==> config.mk <==
export PLATFORM = ihp-sg13g2
export DESIGN_NAME = cmd_uart_wrapper_flat
export DESIGN_NICKNAME = d
export VERILOG_FILES = /design/src/rtl/cmd_uart_wrapper_if.sv /design/src/rtl/cmd_uart_wrapper.sv /design/src/flat_wrapper.sv
export SDC_FILE = /design/constraint.sdc
export NUM_CORES = 1
export LEC_CHECK = 0
export BUFFER_PORTS_ARGS = -buffer_cell sg13g2_buf_2
export CAP_MARGIN = 20
export CORE_ASPECT_RATIO = 0.8
export CORE_MARGIN = 20
export CORE_UTILIZATION = 35
export CTS_CLUSTER_SIZE = 5
export DETAILED_ROUTE_END_ITERATION = 8
export PLACE_DENSITY = 0.66
export SYNTH_ARGS = -nofsm -noshare
export SYNTH_HDL_FRONTEND = slang
export SYNTH_SLANG_ARGS = --single-unit
==> constraint.sdc <==
create_clock -name clk -period 1.2 [get_ports clk]
set_clock_uncertainty 0.1 [all_clocks]
set_input_delay 0.12 -clock clk [delete_from_list [all_inputs] [get_ports clk]]
set_output_delay 0.12 -clock clk [all_outputs]
set_load 0.01 [all_outputs]
==> src/rtl/cmd_uart_wrapper_if.sv <==
// Command-side bundle between the UART responder and the command processor.
// Latency: none (wires only).
// Backpressure: none; cmd_rdy is a level held until clr_cmd_rdy, trmt is ignored while tx is busy.
interface cmd_uart_wrapper_if;
    logic [15:0] cmd;
    logic        cmd_rdy;
    logic        clr_cmd_rdy;
    logic [7:0]  resp;
    logic        trmt;
    logic        tx_done;

    modport master (
        input  cmd, cmd_rdy, tx_done,
        output clr_cmd_rdy, resp, trmt
    );

    modport slave (
        output cmd, cmd_rdy, tx_done,
        input  clr_cmd_rdy, resp, trmt
    );
endinterface

==> src/rtl/cmd_uart_wrapper.sv <==
// UART 8N1 responder: assembles two received bytes (high first) into a 16-bit command, sends a 1-byte response.
// Latency: cmd_rdy ~9.5 bit periods + 3 clk after the second start edge; TX start bit 1 clk after trmt.
// Backpressure: none; a new command overwrites cmd, trmt while transmitting is dropped.
module cmd_uart_wrapper #(
    parameter int BAUD_DIV = 2604
) (
    input  logic              clk,
    input  logic              rst_n,
    input  logic              RX,
    output logic              TX,
    cmd_uart_wrapper_if.slave host
);

    localparam int CNT_W = $clog2(BAUD_DIV + 1);
    localparam logic [CNT_W-1:0] HALF_BIT = CNT_W'(BAUD_DIV / 2);
    localparam logic [CNT_W-1:0] FULL_BIT = CNT_W'(BAUD_DIV);
    localparam logic [CNT_W-1:0] CNT_ONE  = CNT_W'(1);

    typedef enum logic {RX_IDLE, RX_RECV} rx_state_t;
    typedef enum logic {ASM_HIGH, ASM_LOW} asm_state_t;
    typedef enum logic {TX_IDLE, TX_XMIT} tx_state_t;

    // ---------------- RX synchroniser ----------------
    logic rx_meta, rx_sync;

    always_ff @(posedge clk or negedge rst_n) begin
        if (!rst_n) begin
            rx_meta <= 1'b1;
            rx_sync <= 1'b1;
        end else begin
            rx_meta <= RX;
            rx_sync <= rx_meta;
        end
    end

    // ---------------- RX FSM ----------------
    rx_state_t        rx_state, rx_nxt;
    logic [CNT_W-1:0] rx_baud;
    logic [3:0]       rx_bits;
    logic [7:0]       rx_shift;
    logic             rx_start, rx_tick, rx_rdy;
    logic [7:0]       rx_byte;

    always_ff @(posedge clk or negedge rst_n) begin
        if (!rst_n) rx_state <= RX_IDLE;
        else        rx_state <= rx_nxt;
    end

    always_comb begin
        rx_nxt   = rx_state;
        rx_start = 1'b0;
        rx_tick  = 1'b0;
        rx_rdy   = 1'b0;
        case (rx_state)
            RX_IDLE: begin
                if (!rx_sync) begin
                    rx_start = 1'b1;
                    rx_nxt   = RX_RECV;
                end
            end
            RX_RECV: begin
                if (rx_baud == CNT_ONE) begin
                    rx_tick = 1'b1;
                    if (rx_bits == 4'd9) begin
                        rx_rdy = 1'b1;
                        rx_nxt = RX_IDLE;
                    end
                end
            end
            default: rx_nxt = RX_IDLE;
        endcase
    end

    // Only the data bits are kept: the start bit falls off the end and the stop sample is never stored.
    assign rx_byte = rx_shift;

    always_ff @(posedge clk or negedge rst_n) begin
        if (!rst_n) begin
            rx_baud  <= '0;
            rx_bits  <= '0;
            rx_shift <= '1;
        end else if (rx_start) begin
            rx_baud <= HALF_BIT;
            rx_bits <= '0;
        end else if (rx_tick) begin
            if (!rx_rdy) rx_shift <= {rx_sync, rx_shift[7:1]};
            rx_bits <= rx_bits + 4'd1;
            rx_baud <= FULL_BIT;
        end else if (rx_state == RX_RECV) begin
            rx_baud <= rx_baud - CNT_ONE;
        end
    end

    // ---------------- Byte assembly ----------------
    asm_state_t  asm_state, asm_nxt;
    logic [7:0]  high_byte;
    logic [15:0] cmd_q;
    logic        cmd_rdy_q;

    always_ff @(posedge clk or negedge rst_n) begin
        if (!rst_n) asm_state <= ASM_HIGH;
        else        asm_state <= asm_nxt;
    end

    always_comb begin
        asm_nxt = asm_state;
        if (rx_rdy) asm_nxt = (asm_state == ASM_HIGH) ? ASM_LOW : ASM_HIGH;
    end

    // Setting cmd_rdy takes priority over a coincident clear.
    always_ff @(posedge clk or negedge rst_n) begin
        if (!rst_n) begin
            high_byte <= '0;
            cmd_q     <= '0;
            cmd_rdy_q <= 1'b0;
        end else if (rx_rdy && asm_state == ASM_HIGH) begin
            high_byte <= rx_byte;
            cmd_rdy_q <= 1'b0;
        end else if (rx_rdy && asm_state == ASM_LOW) begin
            cmd_q     <= {high_byte, rx_byte};
            cmd_rdy_q <= 1'b1;
        end else if (host.clr_cmd_rdy) begin
            cmd_rdy_q <= 1'b0;
        end
    end

    assign host.cmd     = cmd_q;
    assign host.cmd_rdy = cmd_rdy_q;

    // ---------------- TX FSM ----------------
    tx_state_t        tx_state, tx_nxt;
    logic [CNT_W-1:0] tx_baud;
    logic [3:0]       tx_bits;
    logic [9:0]       tx_shift;
    logic             tx_load, tx_tick, tx_finish;
    logic             tx_done_q;

    always_ff @(posedge clk or negedge rst_n) begin
        if (!rst_n) tx_state <= TX_IDLE;
        else        tx_state <= tx_nxt;
    end

    always_comb begin
        tx_nxt    = tx_state;
        tx_load   = 1'b0;
        tx_tick   = 1'b0;
        tx_finish = 1'b0;
        case (tx_state)
            TX_IDLE: begin
                if (host.trmt) begin
                    tx_load = 1'b1;
                    tx_nxt  = TX_XMIT;
                end
            end
            TX_XMIT: begin
                if (tx_baud == CNT_ONE) begin
                    tx_tick = 1'b1;
                    if (tx_bits == 4'd9) begin
                        tx_finish = 1'b1;
                        tx_nxt    = TX_IDLE;
                    end
                end
            end
            default: tx_nxt = TX_IDLE;
        endcase
    end

    always_ff @(posedge clk or negedge rst_n) begin
        if (!rst_n) begin
            tx_shift  <= '1;
            tx_baud   <= '0;
            tx_bits   <= '0;
            tx_done_q <= 1'b0;
        end else if (tx_load) begin
            tx_shift  <= {1'b1, host.resp, 1'b0};
            tx_baud   <= FULL_BIT;
            tx_bits   <= '0;
            tx_done_q <= 1'b0;
        end else if (tx_tick) begin
            tx_shift <= {1'b1, tx_shift[9:1]};
            tx_baud  <= FULL_BIT;
            tx_bits  <= tx_bits + 4'd1;
            if (tx_finish) tx_done_q <= 1'b1;
        end else if (tx_state == TX_XMIT) begin
            tx_baud <= tx_baud - CNT_ONE;
        end
    end

    assign TX           = tx_shift[0];
    assign host.tx_done = tx_done_q;

endmodule

==> src/flat_wrapper.sv <==
// flat-port wrapper written by rule: the top's interface ports become plain ports
module cmd_uart_wrapper_flat 
#(
    parameter int BAUD_DIV = 2604
)
  (clk, rst_n, RX, TX, host_cmd, host_cmd_rdy, host_tx_done, host_clr_cmd_rdy, host_resp, host_trmt);
  cmd_uart_wrapper_if host_i ();
  input  logic clk;
  input  logic rst_n;
  input  logic RX;
  output logic TX;
  output wire logic [$bits(host_i.cmd)-1:0] host_cmd;
  output wire logic [$bits(host_i.cmd_rdy)-1:0] host_cmd_rdy;
  output wire logic [$bits(host_i.tx_done)-1:0] host_tx_done;
  input wire logic [$bits(host_i.clr_cmd_rdy)-1:0] host_clr_cmd_rdy;
  input wire logic [$bits(host_i.resp)-1:0] host_resp;
  input wire logic [$bits(host_i.trmt)-1:0] host_trmt;
  assign host_cmd = host_i.cmd;
  assign host_cmd_rdy = host_i.cmd_rdy;
  assign host_tx_done = host_i.tx_done;
  assign host_i.clr_cmd_rdy = host_clr_cmd_rdy;
  assign host_i.resp = host_resp;
  assign host_i.trmt = host_trmt;
  cmd_uart_wrapper #(.BAUD_DIV(BAUD_DIV)) u_core (.clk(clk), .rst_n(rst_n), .RX(RX), .TX(TX), .host(host_i));
endmodule
==> impl_metrics.yaml, run 1 <==
drt:
  wire_per_inst_um: 23.4
  first_iter_violations: 134
  dr_total_vias: 2811
  route.metal3.wl_um: 5360
  wl_metal2_um: 5720
  ant_nets: 0
  drc: 0
  viasPerCell: 5.89
  wl_um: 11200
  wl_metal4_um: 102
  drt-pass1-iter-count: 4
yosys:
  synth_area_leaders: "dfrbpq_1 (58%), mux2_1 (13%), o21ai_1 (4.0%)"
  synthMuxAreaShare_pct: 13.5
  synth.ff_latch_count: 80
  synthXorXnorAreaFrac_pct: 1.72
  synth_compound_gate_area_share_pct: 6.00
  synth_comb_area_leader: "simple AND/OR/NAND/NOR gates"
  synth.avg_cell_area_sq_um: 20.1
  synth-simple-area-share_pct: 17.0
  syn-cell-area_sq_um: 6740
  yosysWarnings: 1
  synth_top_area_share_pct: 58.2
  synth.distinct_cells: 29
  synth_largest_area_cell: "dfrbpq_1"
  synth_cells: 336
  synth_nets: 349
  ys_seq_area_share_pct: 58.2
global_routing:
  grt_pass1_vias: 3000
  use_metal4_pct: 0
  use_metal2_pct: 11.6
  gr-usage-metal3_pct: 8.38
  grt_max_degree: 17
  antenna_found_initial: 0
  gr-max-usage-layer: "Metal2"
  track_usage_pct: 4.90
  grt_pass1_wl_um: 18100
  overflow: 0
placed_design:
  io_buffers: 31
  gp_congestion: 0.519
  place_hpwl_um: 8070
  dpl_worst_slack_ps: -33.9
pwr:
  power.density_nw_per_um2: 961
  leakagePower_nw: 685
  clockPowerShare_pct: 35.6
  power.net_switching_mw: 1.67
  irDropWorstVdd_uv: 14600
  seqPwrFrac_pct: 51.3
  p_comb_share_pct: 13.1
  swShare_pct: 19.6
  internal_power_mw: 6.82
clock_tree:
  cts_buffers: 17
  cts_tree: "done"
  clk_latency_ps: 300
  root_buffer: "buf_8"
  cts_sinks: 80
  cts_max_level: 4
  cts.clk_slew.worst_paths_ps: 30
  cts_buffer_depth: 2
layout:
  drive_gt1_share_pct: 22.9
  num-nets-final: 477
  diodes: 0
  areaGrowthSynthToFinish_pct: 31.1
  utilization_pct: 47.2
critical_path:
  crit_required_ps: 1280
  start_kind: "register"
  crit_type: "register to register"
  end_kind: "register"
  r2r_slack_ps: -30
  crit_arrival_ps: 1310
  r2r_start: "u_core.rx_baud[5]"
  startpoint: "u_core.rx_baud[5]"
  cp_max_fo: 4
sta:
  period_minus_slack_ps: 1230
  fin_ws_ps: -33.9
  fmax_mhz: 810
  rsz0062_at_grt: "true"
  timing.final.crit_share_pct: 103
  drv_fanout: 1
  setup_viol: 17
  final.setup.tns_ps: -395
  relSlewSlack_pct: 87.4
  slew_viol_final: 0
  hold_violations: 0
  worstMarginPinSlew_ps: 316
die:
  die_w_um: 195
  core_area_sq_um: 18700
  start_util_pct: 36.0
  pin_count: 32
  die-area_sq_um: 32000
  fp-row-count: 32
  tapCellCount: 0
  die_h_um: 164
worst_hold_path:
  min-delay-start: "host_trmt"
  hold_path.class: "input pin to register"
run_status:
  violations: "max-fanout violations, negative setup slack"
  status: "finished with violations"
job:
  cap_violations: 0
[placed cells by master, fill, tap and decap left out, types with 8 or more instances in the layout]
cell / netlist / routed
buf_4: 1 / 8
dfrbpq_2: 0 / 9
buf_16: 1 / 17
nand3_1: 11 / 11
buf_2: 1 / 48
nand2_1: 27 / 24
nor2_1: 27 / 27
mux2_1: 50 / 50
dlygate4sd3_1: 0 / 11
o21ai_1: 30 / 30
buf_1: 8 / 61
inv_1: 21 / 21
dfrbpq_1: 80 / 71
[path summary, 6_finish.rpt]
path / endpoint / depth (start not counted)
worst max-delay path: u_core.host.cmd[15] / 6
worst min-delay path: u_core.tx_state / 3
worst max register to register: u_core.host.cmd[15] / 6
worst min register to register: u_core.rx_sync / 0
max in group asynchronous: u_core.rx_bits[3] / 5
min in group asynchronous: u_core.tx_bits[3] / 2
[stage by stage]
step	power, mW	hold slack, ps	instances	cell area [sq um]
final	8.49	37.1	477	8830
after global routing	8.79	38.5	477	8830
after CTS	8.44	7.67	468	8620
after detailed placement	5.33	90.3	422	7530
after global placement	5.30	86.2	421	7520
after floorplan	4.92	70.8	336	6760
[synth_stat cells]
| library cell | count |
|---|---|
| a21o_1 | 1 |
| a21oi_1 | 6 |
| a22oi_1 | 6 |
| and2_1 | 6 |
| buf_1 | 8 |
| buf_16 | 1 |
| buf_2 | 1 |
| buf_4 | 1 |
| dfrbpq_1 | 80 |
| inv_1 | 21 |
| mux2_1 | 50 |
| nand2_1 | 27 |
| nand2b_1 | 3 |
| nand2b_2 | 1 |
| nand3_1 | 11 |
| nand3b_1 | 2 |
| nand4_1 | 7 |
| nor2_1 | 27 |
| nor2b_1 | 6 |
| nor3_1 | 9 |
| nor3_2 | 1 |
| nor4_1 | 8 |
| nor4_2 | 3 |
| o21ai_1 | 30 |
| or2_1 | 3 |
| or3_1 | 2 |
| or4_1 | 7 |
| xnor2_1 | 6 |
| xor2_1 | 2 |
[critical path, stage by stage (launching register included)]
cell      delay [ps]
dfrbpq_2         180
or3_1            170
nor4_2           140
nand4_1          160
buf_4            130
buf_4             90
mux2_1           140
[state kept, by name, indices dropped and copies added, names as in the netlist]
signal               flops
u_core.high_byte         8
u_core.tx_bits           4
u_core.rx_baud          12
u_core.rx_bits           4
u_core.host.cmd_rdy      1
u_core.rx_state          1
u_core.rx_byte           8
u_core.tx_baud          12
u_core.rx_meta           1
u_core.tx_state          1
u_core.asm_state         1
u_core.host.cmd         16
u_core.rx_sync           1
u_core.host.tx_done      1
u_core.tx_shift          9
[power by group through the flow]
stage / Sequential [mW] / Combinational, mW / Clock, mW
finish: 4.35 / 1.11 / 3.02
global route: 4.38 / 1.22 / 3.18
CTS: 4.33 / 1.02 / 3.09
detailed placement: 4.35 / 0.983 / 0
global placement: 4.34 / 0.955 / 0
floorplan: 4.38 / 0.545 / 0
[cell type report]
class,instances,area (sq um)
multi-input combinational,224,2670
sequential,80,3940
fill,1043,9860
inverter,21,114
clock buffer,32,858
timing repair buffer,120,1250
[logic make-up after synthesis]
group / Yosys count
simple gates: 123
buf+inv: 32
mux: 50
compound gates: 43
xor+xnor: 8
flops: 80
[metal layers]
metal | vias up | part of all wire (%)
Metal5 | - | 0
Metal1 | 1518 | -
Metal2 | 1277 | 51
Metal3 | 16 | 48
Metal4 | 0 | 0.91
[repair_timing]
action	in CTS	in global routing
setup endpoints to repair	29	65
pin swaps	3	16
hold buffers	11	0
setup buffers	3	9
gates cloned	0	0
resized for setup	3	29
hold endpoints to repair	12	0
Power figures use the tool's default switching activity.
==> inputs of run 2 (changes only) <==
--- a/config.mk
+++ b/config.mk
@@ -5,6 +5,7 @@
 export SDC_FILE = /design/constraint.sdc
 export NUM_CORES = 1
 export LEC_CHECK = 0
+export ABC_AREA = 1
 export BUFFER_PORTS_ARGS = -buffer_cell sg13g2_buf_2
 export CAP_MARGIN = 20
 export CORE_ASPECT_RATIO = 0.8
@@ -12,7 +13,7 @@
 export CORE_UTILIZATION = 35
 export CTS_CLUSTER_SIZE = 5
 export DETAILED_ROUTE_END_ITERATION = 8
-export PLACE_DENSITY = 0.66
+export PLACE_DENSITY = 0.65
 export SYNTH_ARGS = -nofsm -noshare
 export SYNTH_HDL_FRONTEND = slang
 export SYNTH_SLANG_ARGS = --single-unit
==> run 2 against run 1 <==
- the run ends with max-fanout violations unresolved
- sequential share of layout area barely moved
- final cell count is 17% higher
- critical path depth up 4
- flip-flop and latch count stayed put
- worst hold slack improved by 55 ps
- combinational power about the same
- die area increased by 3.2%
- sequential power rose by 4%
- area after synthesis up 4.2%
- synthesized cell count up 32%
- routed wire length rose by 4.5%
- total power fell by 0.63%
- critical path type unchanged
- largest power group unchanged
==> impl_metrics.yaml, run 2 <==
drt:
  wire_per_inst_um: 20.9
  drc: 0
  wl_metal4_um: 134
  viasPerCell: 5.68
  drt-pass1-iter-count: 4
  wl_um: 11700
  route.metal3.wl_um: 5500
  first_iter_violations: 100
  wl_metal2_um: 6050
  routed.top_layer: "Metal4"
  ant_nets: 0
  dr_total_vias: 3174
die:
  pin_count: 32
  core_area_sq_um: 19100
  die_h_um: 167
  die_w_um: 198
  die-area_sq_um: 33100
  start_util_pct: 36.7
  tapCellCount: 0
  fp-row-count: 32
global_routing:
  track_usage_pct: 4.96
  antenna_found_initial: 0
  grt_pass1_vias: 3351
  grt_max_degree: 17
  overflow: 0
  grt_pass1_wl_um: 19500
yosys:
  synth_nets: 457
  yosysWarnings: 1
  synth.avg_cell_area_sq_um: 15.8
  synth.ff_latch_count: 80
  syn-cell-area_sq_um: 7020
  synth_cells: 444
  synth_area_leaders: "dfrbpq_1 (56%), nand2_1 (12%), nand3_1 (5.6%)"
  synth_most_common_cell: "nand2_1"
  ys.flop_type: "dfrbpq_1"
  synthTopCellsByCount: "nand2_1 (116), dfrbpq_1 (80), nand3_1 (43), inv_1 (38), nor2_1 (36)"
  ys_seq_area_share_pct: 55.8
  synth.distinct_cells: 27
  synth_largest_area_cell: "dfrbpq_1"
  synth_top_area_share_pct: 55.8
critical_path:
  cp_max_fo: 8
  cpMostUsedCell: "nand2_1"
  crit_required_ps: 1280
  cpPeakStageDelay_ps: 190
  worstPathCellList: "inv_1 -> nand2_1 -> nor2_2 -> nand2_2 -> nor2_2 -> buf_8 -> nand2_2 -> buf_4 -> nand2_1 -> nand2_1"
  cp_slowest_cell: "dfrbpq_1"
  crit_type: "register to register"
  end_kind: "register"
  crit_arrival_ps: 1270
  start_kind: "register"
layout:
  diodes: 0
  ff_latch_area_sq_um: 3920
  layout_commonest_cell: "nand2_1"
  areaGrowthSynthToFinish_pct: 25.6
  utilization_pct: 46.1
  num-nets-final: 574
  drive_gt1_share_pct: 20.4
  largest_reg_flops: 16
  design_area_sq_um: 8810
  num-fill-cells: 1103
  final_cell_mix: "nand2_1 (111), dfrbpq_1 (77), nand3_1 (43)"
  multi_input_area_sq_um: 2710
sta:
  drv_fanout: 1
  holdWs_ps: 91.9
  slew_viol_final: 0
  hold_violations: 0
  rsz0062_at_grt: "true"
  fin_ws_ps: 11.2
  fmax_mhz: 841
  worstMarginPinSlew_ps: 234
  timing.final.crit_share_pct: 99.1
  relSlewSlack_pct: 90.7
  period_minus_slack_ps: 1190
  setup_viol: 0
pwr:
  clockPowerShare_pct: 33.3
  leakagePower_nw: 706
  seqPwrFrac_pct: 53.6
  swShare_pct: 19.9
  power.net_switching_mw: 1.68
  irDropWorstVdd_uv: 11300
  power.density_nw_per_um2: 957
  internal_power_mw: 6.75
  p_comb_share_pct: 13.1
job:
  cap_violations: 0
clock_tree:
  cts_max_level: 4
  cts_sinks: 80
  cts_buffer_depth: 2
  root_buffer: "buf_8"
  cts.clk_slew.worst_paths_ps: 30
  cts_tree: "done"
  clk_latency_ps: 290
  cts_buffers: 17
worst_hold_path:
  hold_path.class: "register to register"
run_status:
  status: "finished with violations"
  violations: "max-fanout violations"
placed_design:
  dpl_cell_area_sq_um: 7640
  io_buffers: 31
  dpl_worst_slack_ps: 5.70
  gp_congestion: 0.497
  place_hpwl_um: 8890
## run 2: path summary, 6_finish.rpt
| path | from | to | slack, ps | cells past startpoint |
|---|---|---|---|---|
| max | u_core.rx_baud[3] | u_core.high_byte[6] | 10 | 10 |
| max reg2reg | u_core.rx_baud[3] | u_core.high_byte[6] | 10 | 10 |
| min | u_core.rx_meta | u_core.rx_sync | 90 | 0 |
| max in group asynchronous | rst_n | u_core.tx_baud[0] | 290 | 4 |
| min reg2reg | u_core.rx_meta | u_core.rx_sync | 90 | 0 |
| min in group asynchronous | rst_n | u_core.host.cmd[7] | 340 | 2 |
## run 2: layer usage
layer	vias to the layer above	track usage (%)
Metal4	0	0
Metal3	25	8.69
Metal5	-	0
Metal2	1409	11.4
Metal1	1740	-
## run 2: worst max-delay path: cells and delay by family (launching register included)
| family | cells | cell delay (ps) |
|---|---|---|
| buffers and inverters | 3 | 260 |
| AND/OR/NAND/NOR | 7 | 530 |
| flip-flops | 1 | 190 |
## run 2: power groups by stage
stage,Clock (mW),Combinational (mW),Sequential [mW]
global route,2.95,1.25,4.56
finish,2.81,1.11,4.52
floorplan,0,0.717,4.48
global placement,0,1.01,4.52
CTS,2.85,1.06,4.51
detailed placement,0,1.03,4.53
## run 2: what timing repair did
action | 4_1_cts | 5_1_grt
endpoints found under the setup margin | 8 | 42
pin swaps | 1 | 15
gates resized for setup | 3 | 25
endpoints found under the hold margin | 14 | 0
gates cloned | 0 | 0
setup buffers | 0 | 8
hold buffers | 12 | 0
## run 2: through the flow
stage / cells / power (mW) / setup TNS (ps)
after floorplan: 444 / 5.20 / 0
after global placement: 522 / 5.53 / 0
after detailed placement: 522 / 5.56 / 0
after CTS: 551 / 8.42 / 0
after global routing: 559 / 8.76 / -665
final: 559 / 8.43 / 0
## run 2: kinds of logic after synthesis
| logic type | synth area share [%] |
|---|---|
| flip-flops | 55.8 |
| XOR/XNOR | 0.827 |
| buffers and inverters | 6.31 |
| AND/OR/NAND/NOR | 31.0 |
| AO/OA/AOI/OAI | 6.02 |
## run 2: final cells by class
cell class,instances,area share (%)
Clock buffer,17,8.50
Inverter,42,2.80
Timing Repair Buffer,109,13.4
Multi-Input combinational cell,311,30.8
Sequential cell,80,44.5
==> inputs of run 3 (changes only) <==
--- a/config.mk
+++ b/config.mk
@@ -5,15 +5,16 @@
 export SDC_FILE = /design/constraint.sdc
 export NUM_CORES = 1
 export LEC_CHECK = 0
-export ABC_AREA = 1
 export BUFFER_PORTS_ARGS = -buffer_cell sg13g2_buf_2
 export CAP_MARGIN = 20
+export CELL_PAD_IN_SITES_DETAIL_PLACEMENT = 1
+export CELL_PAD_IN_SITES_GLOBAL_PLACEMENT = 2
 export CORE_ASPECT_RATIO = 0.8
 export CORE_MARGIN = 20
 export CORE_UTILIZATION = 35
 export CTS_CLUSTER_SIZE = 5
 export DETAILED_ROUTE_END_ITERATION = 8
-export PLACE_DENSITY = 0.65
+export PLACE_DENSITY = 0.83
 export SYNTH_ARGS = -nofsm -noshare
 export SYNTH_HDL_FRONTEND = slang
 export SYNTH_SLANG_ARGS = --single-unit
==> run 3 against run 2 <==
- the run ends with max-fanout violations, negative setup slack unresolved
- final cell count down 13%
- worst setup slack worse by 58 ps
- flip-flop and latch count unchanged
- clock power up 8.5%
- combinational power up 5%
- first-iteration DRC count up 27%
- largest power group unchanged
- global-route usage up 0.59 points
- die area down 3.1%
- final area up 0.74%
- highest routed layer unchanged
- register-to-register slack worse by 60 ps
==> impl_metrics.yaml, run 3 (synthesized netlist as in run 1, its figures left out) <==
clock_tree:
  cts_max_level: 4
  cts.clk_slew.worst_paths_ps: 30
  root_buffer: "buf_8"
  cts_tree: "done"
  cts_buffer_depth: 2
  clk_latency_ps: 300
  cts_buffers: 17
  cts_sinks: 80
layout:
  final_cell_mix: "buf_1 (73), dfrbpq_1 (67), mux2_1 (50)"
  areaGrowthSynthToFinish_pct: 31.8
  num-fill-cells: 1219
  num-nets-final: 484
  diodes: 0
  utilization_pct: 47.5
  largest_reg_flops: 16
  multi_input_area_sq_um: 2700
  design_area_sq_um: 8880
  ff_latch_area_sq_um: 3940
  layout_commonest_cell: "buf_1"
  drive_gt1_share_pct: 22.9
  fin_cells: 484
pwr:
  power.density_nw_per_um2: 968
  irDropWorstVdd_uv: 11500
  leakagePower_nw: 633
critical_path:
  critPathBufInv: 2
  crit_required_ps: 1280
  crit_family: "simple AND/OR/NAND/NOR gates"
  worstReg2RegEnd: "u_core.host.cmd[6]"
  r2r_cells: 6
  crit_type: "register to register"
  cpPeakStageDelay_ps: 190
  crit_arrival_ps: 1320
  r2r_slack_ps: -50
  start_kind: "register"
  end_kind: "register"
  r2r_start: "u_core.rx_baud[5]"
  cp_max_fo: 7
  cp_slowest_cell: "dfrbpq_2"
  worstPathCellList: "or3_1 -> nor4_2 -> nand4_1 -> buf_4 -> buf_16 -> mux2_1"
drt:
  drt-pass1-iter-count: 4
  wire_per_inst_um: 27.0
  first_iter_violations: 127
  routed.top_layer: "Metal4"
  ant_nets: 0
  wl_um: 13100
  dr_total_vias: 2922
  wl_metal4_um: 234
  drc: 0
  viasPerCell: 6.04
  wl_metal2_um: 7220
  route.metal3.wl_um: 5620
sta:
  setup_viol: 33
  slew_viol_final: 0
  hold_violations: 0
  worstMarginPinSlew_ps: 249
  timing.final.crit_share_pct: 104
  fin_ws_ps: -46.9
  fmax_mhz: 802
  rsz0062_at_grt: "true"
  drv_fanout: 1
  relSlewSlack_pct: 90.1
  period_minus_slack_ps: 1250
die:
  tapCellCount: 0
  die-area_sq_um: 32000
  fp-row-count: 32
  core_area_sq_um: 18700
  die_h_um: 164
  start_util_pct: 36.0
  pin_count: 32
  die_w_um: 195
global_routing:
  grt_pass1_wl_um: 20100
  antenna_found_initial: 0
  track_usage_pct: 5.55
  overflow: 0
  grt_pass1_vias: 3137
  grt_max_degree: 17
placed_design:
  place_hpwl_um: 9070
  gp_congestion: 0.512
  dp.cells: 424
  dpl_cell_area_sq_um: 7500
  io_buffers: 31
run_status:
  violations: "max-fanout violations, negative setup slack"
  status: "finished with violations"
worst_hold_path:
  worstHoldPathCells: 3
  hold_path.class: "input pin to register"
  holdPathEnd: "u_core.tx_baud[0]"
  min-delay-start: "host_trmt"
job:
  cap_violations: 0
[run 3: cell types whose count changed in the layout (fill, tap and decap cells not counted), sizes merged, moves of 5 or more]
cell and change:
nor2 -17, nor4 +7, a22oi +5, nand2 -103, buf +34, nand3 -32, mux2 +50, and2 +5
nor3 -7, or4 +7, inv -21, a21oi -10
[run 3: cell type report]
type / count / area share, %
clock buffers: 32 / 9.67
repair buffers: 127 / 14.2
flip-flops and latches: 80 / 44.4
inverters: 21 / 1.29
multi-input cells: 224 / 30.4
[run 3: layer usage]
layer   global-route usage [%]  up-vias
Metal4                       0        0
Metal2                    14.5     1353
Metal3                    8.48       36
Metal1                       -     1533
Metal5                       0        -
[run 3: worst register-to-register path, delay by kind of cell, from the launching register on]
family	cells	stage delay (ps)
flip-flops	1	190
multiplexers	1	130
buffers and inverters	2	230
AND/OR/NAND/NOR	3	480
[run 3: repair_timing]
action,in CTS,in global routing
hold buffers,11,0
hold endpoints to repair,11,0
endpoints found under the setup margin,33,62
pin swaps,1,16
setup buffers,2,15
gates resized for setup,6,32
[run 3: power by group]
group          switching, mW  internal (mW)
Combinational          0.620          0.537
Clock                  0.911           2.13
Sequential             0.237           4.16
Total                   1.77           6.83
[run 3: metrics by stage]
step                      worst slack, ps  hold WS (ps)  TNS, ps  power, mW
after floorplan                     -60.9          70.8     -798       4.92
after global placement              -18.6          85.7     -104       5.28
after detailed placement            -74.0          85.0     -673       5.35
after CTS                           -19.9          50.6     -137       8.47
after global routing                -83.3          2.16    -2440       8.92
final                               -46.9          10.1     -748       8.60
[run 3: worst max-delay path by stage]
stage | slack [ps] | start | end | cells after the start
final | -50 | u_core.rx_baud[5] | u_core.host.cmd[6] | 6
after detailed placement | -70 | u_core.rx_baud[1] | u_core.host.cmd_rdy | 5
after global placement | -20 | u_core.rx_baud[5] | u_core.host.cmd_rdy | 5
after floorplan | -60 | u_core.rx_baud[5] | u_core.host.cmd[10] | 6
after global routing | -80 | u_core.rx_baud[7] | u_core.rx_byte[3] | 7
after CTS | -20 | u_core.rx_baud[5] | u_core.host.cmd[14] | 6
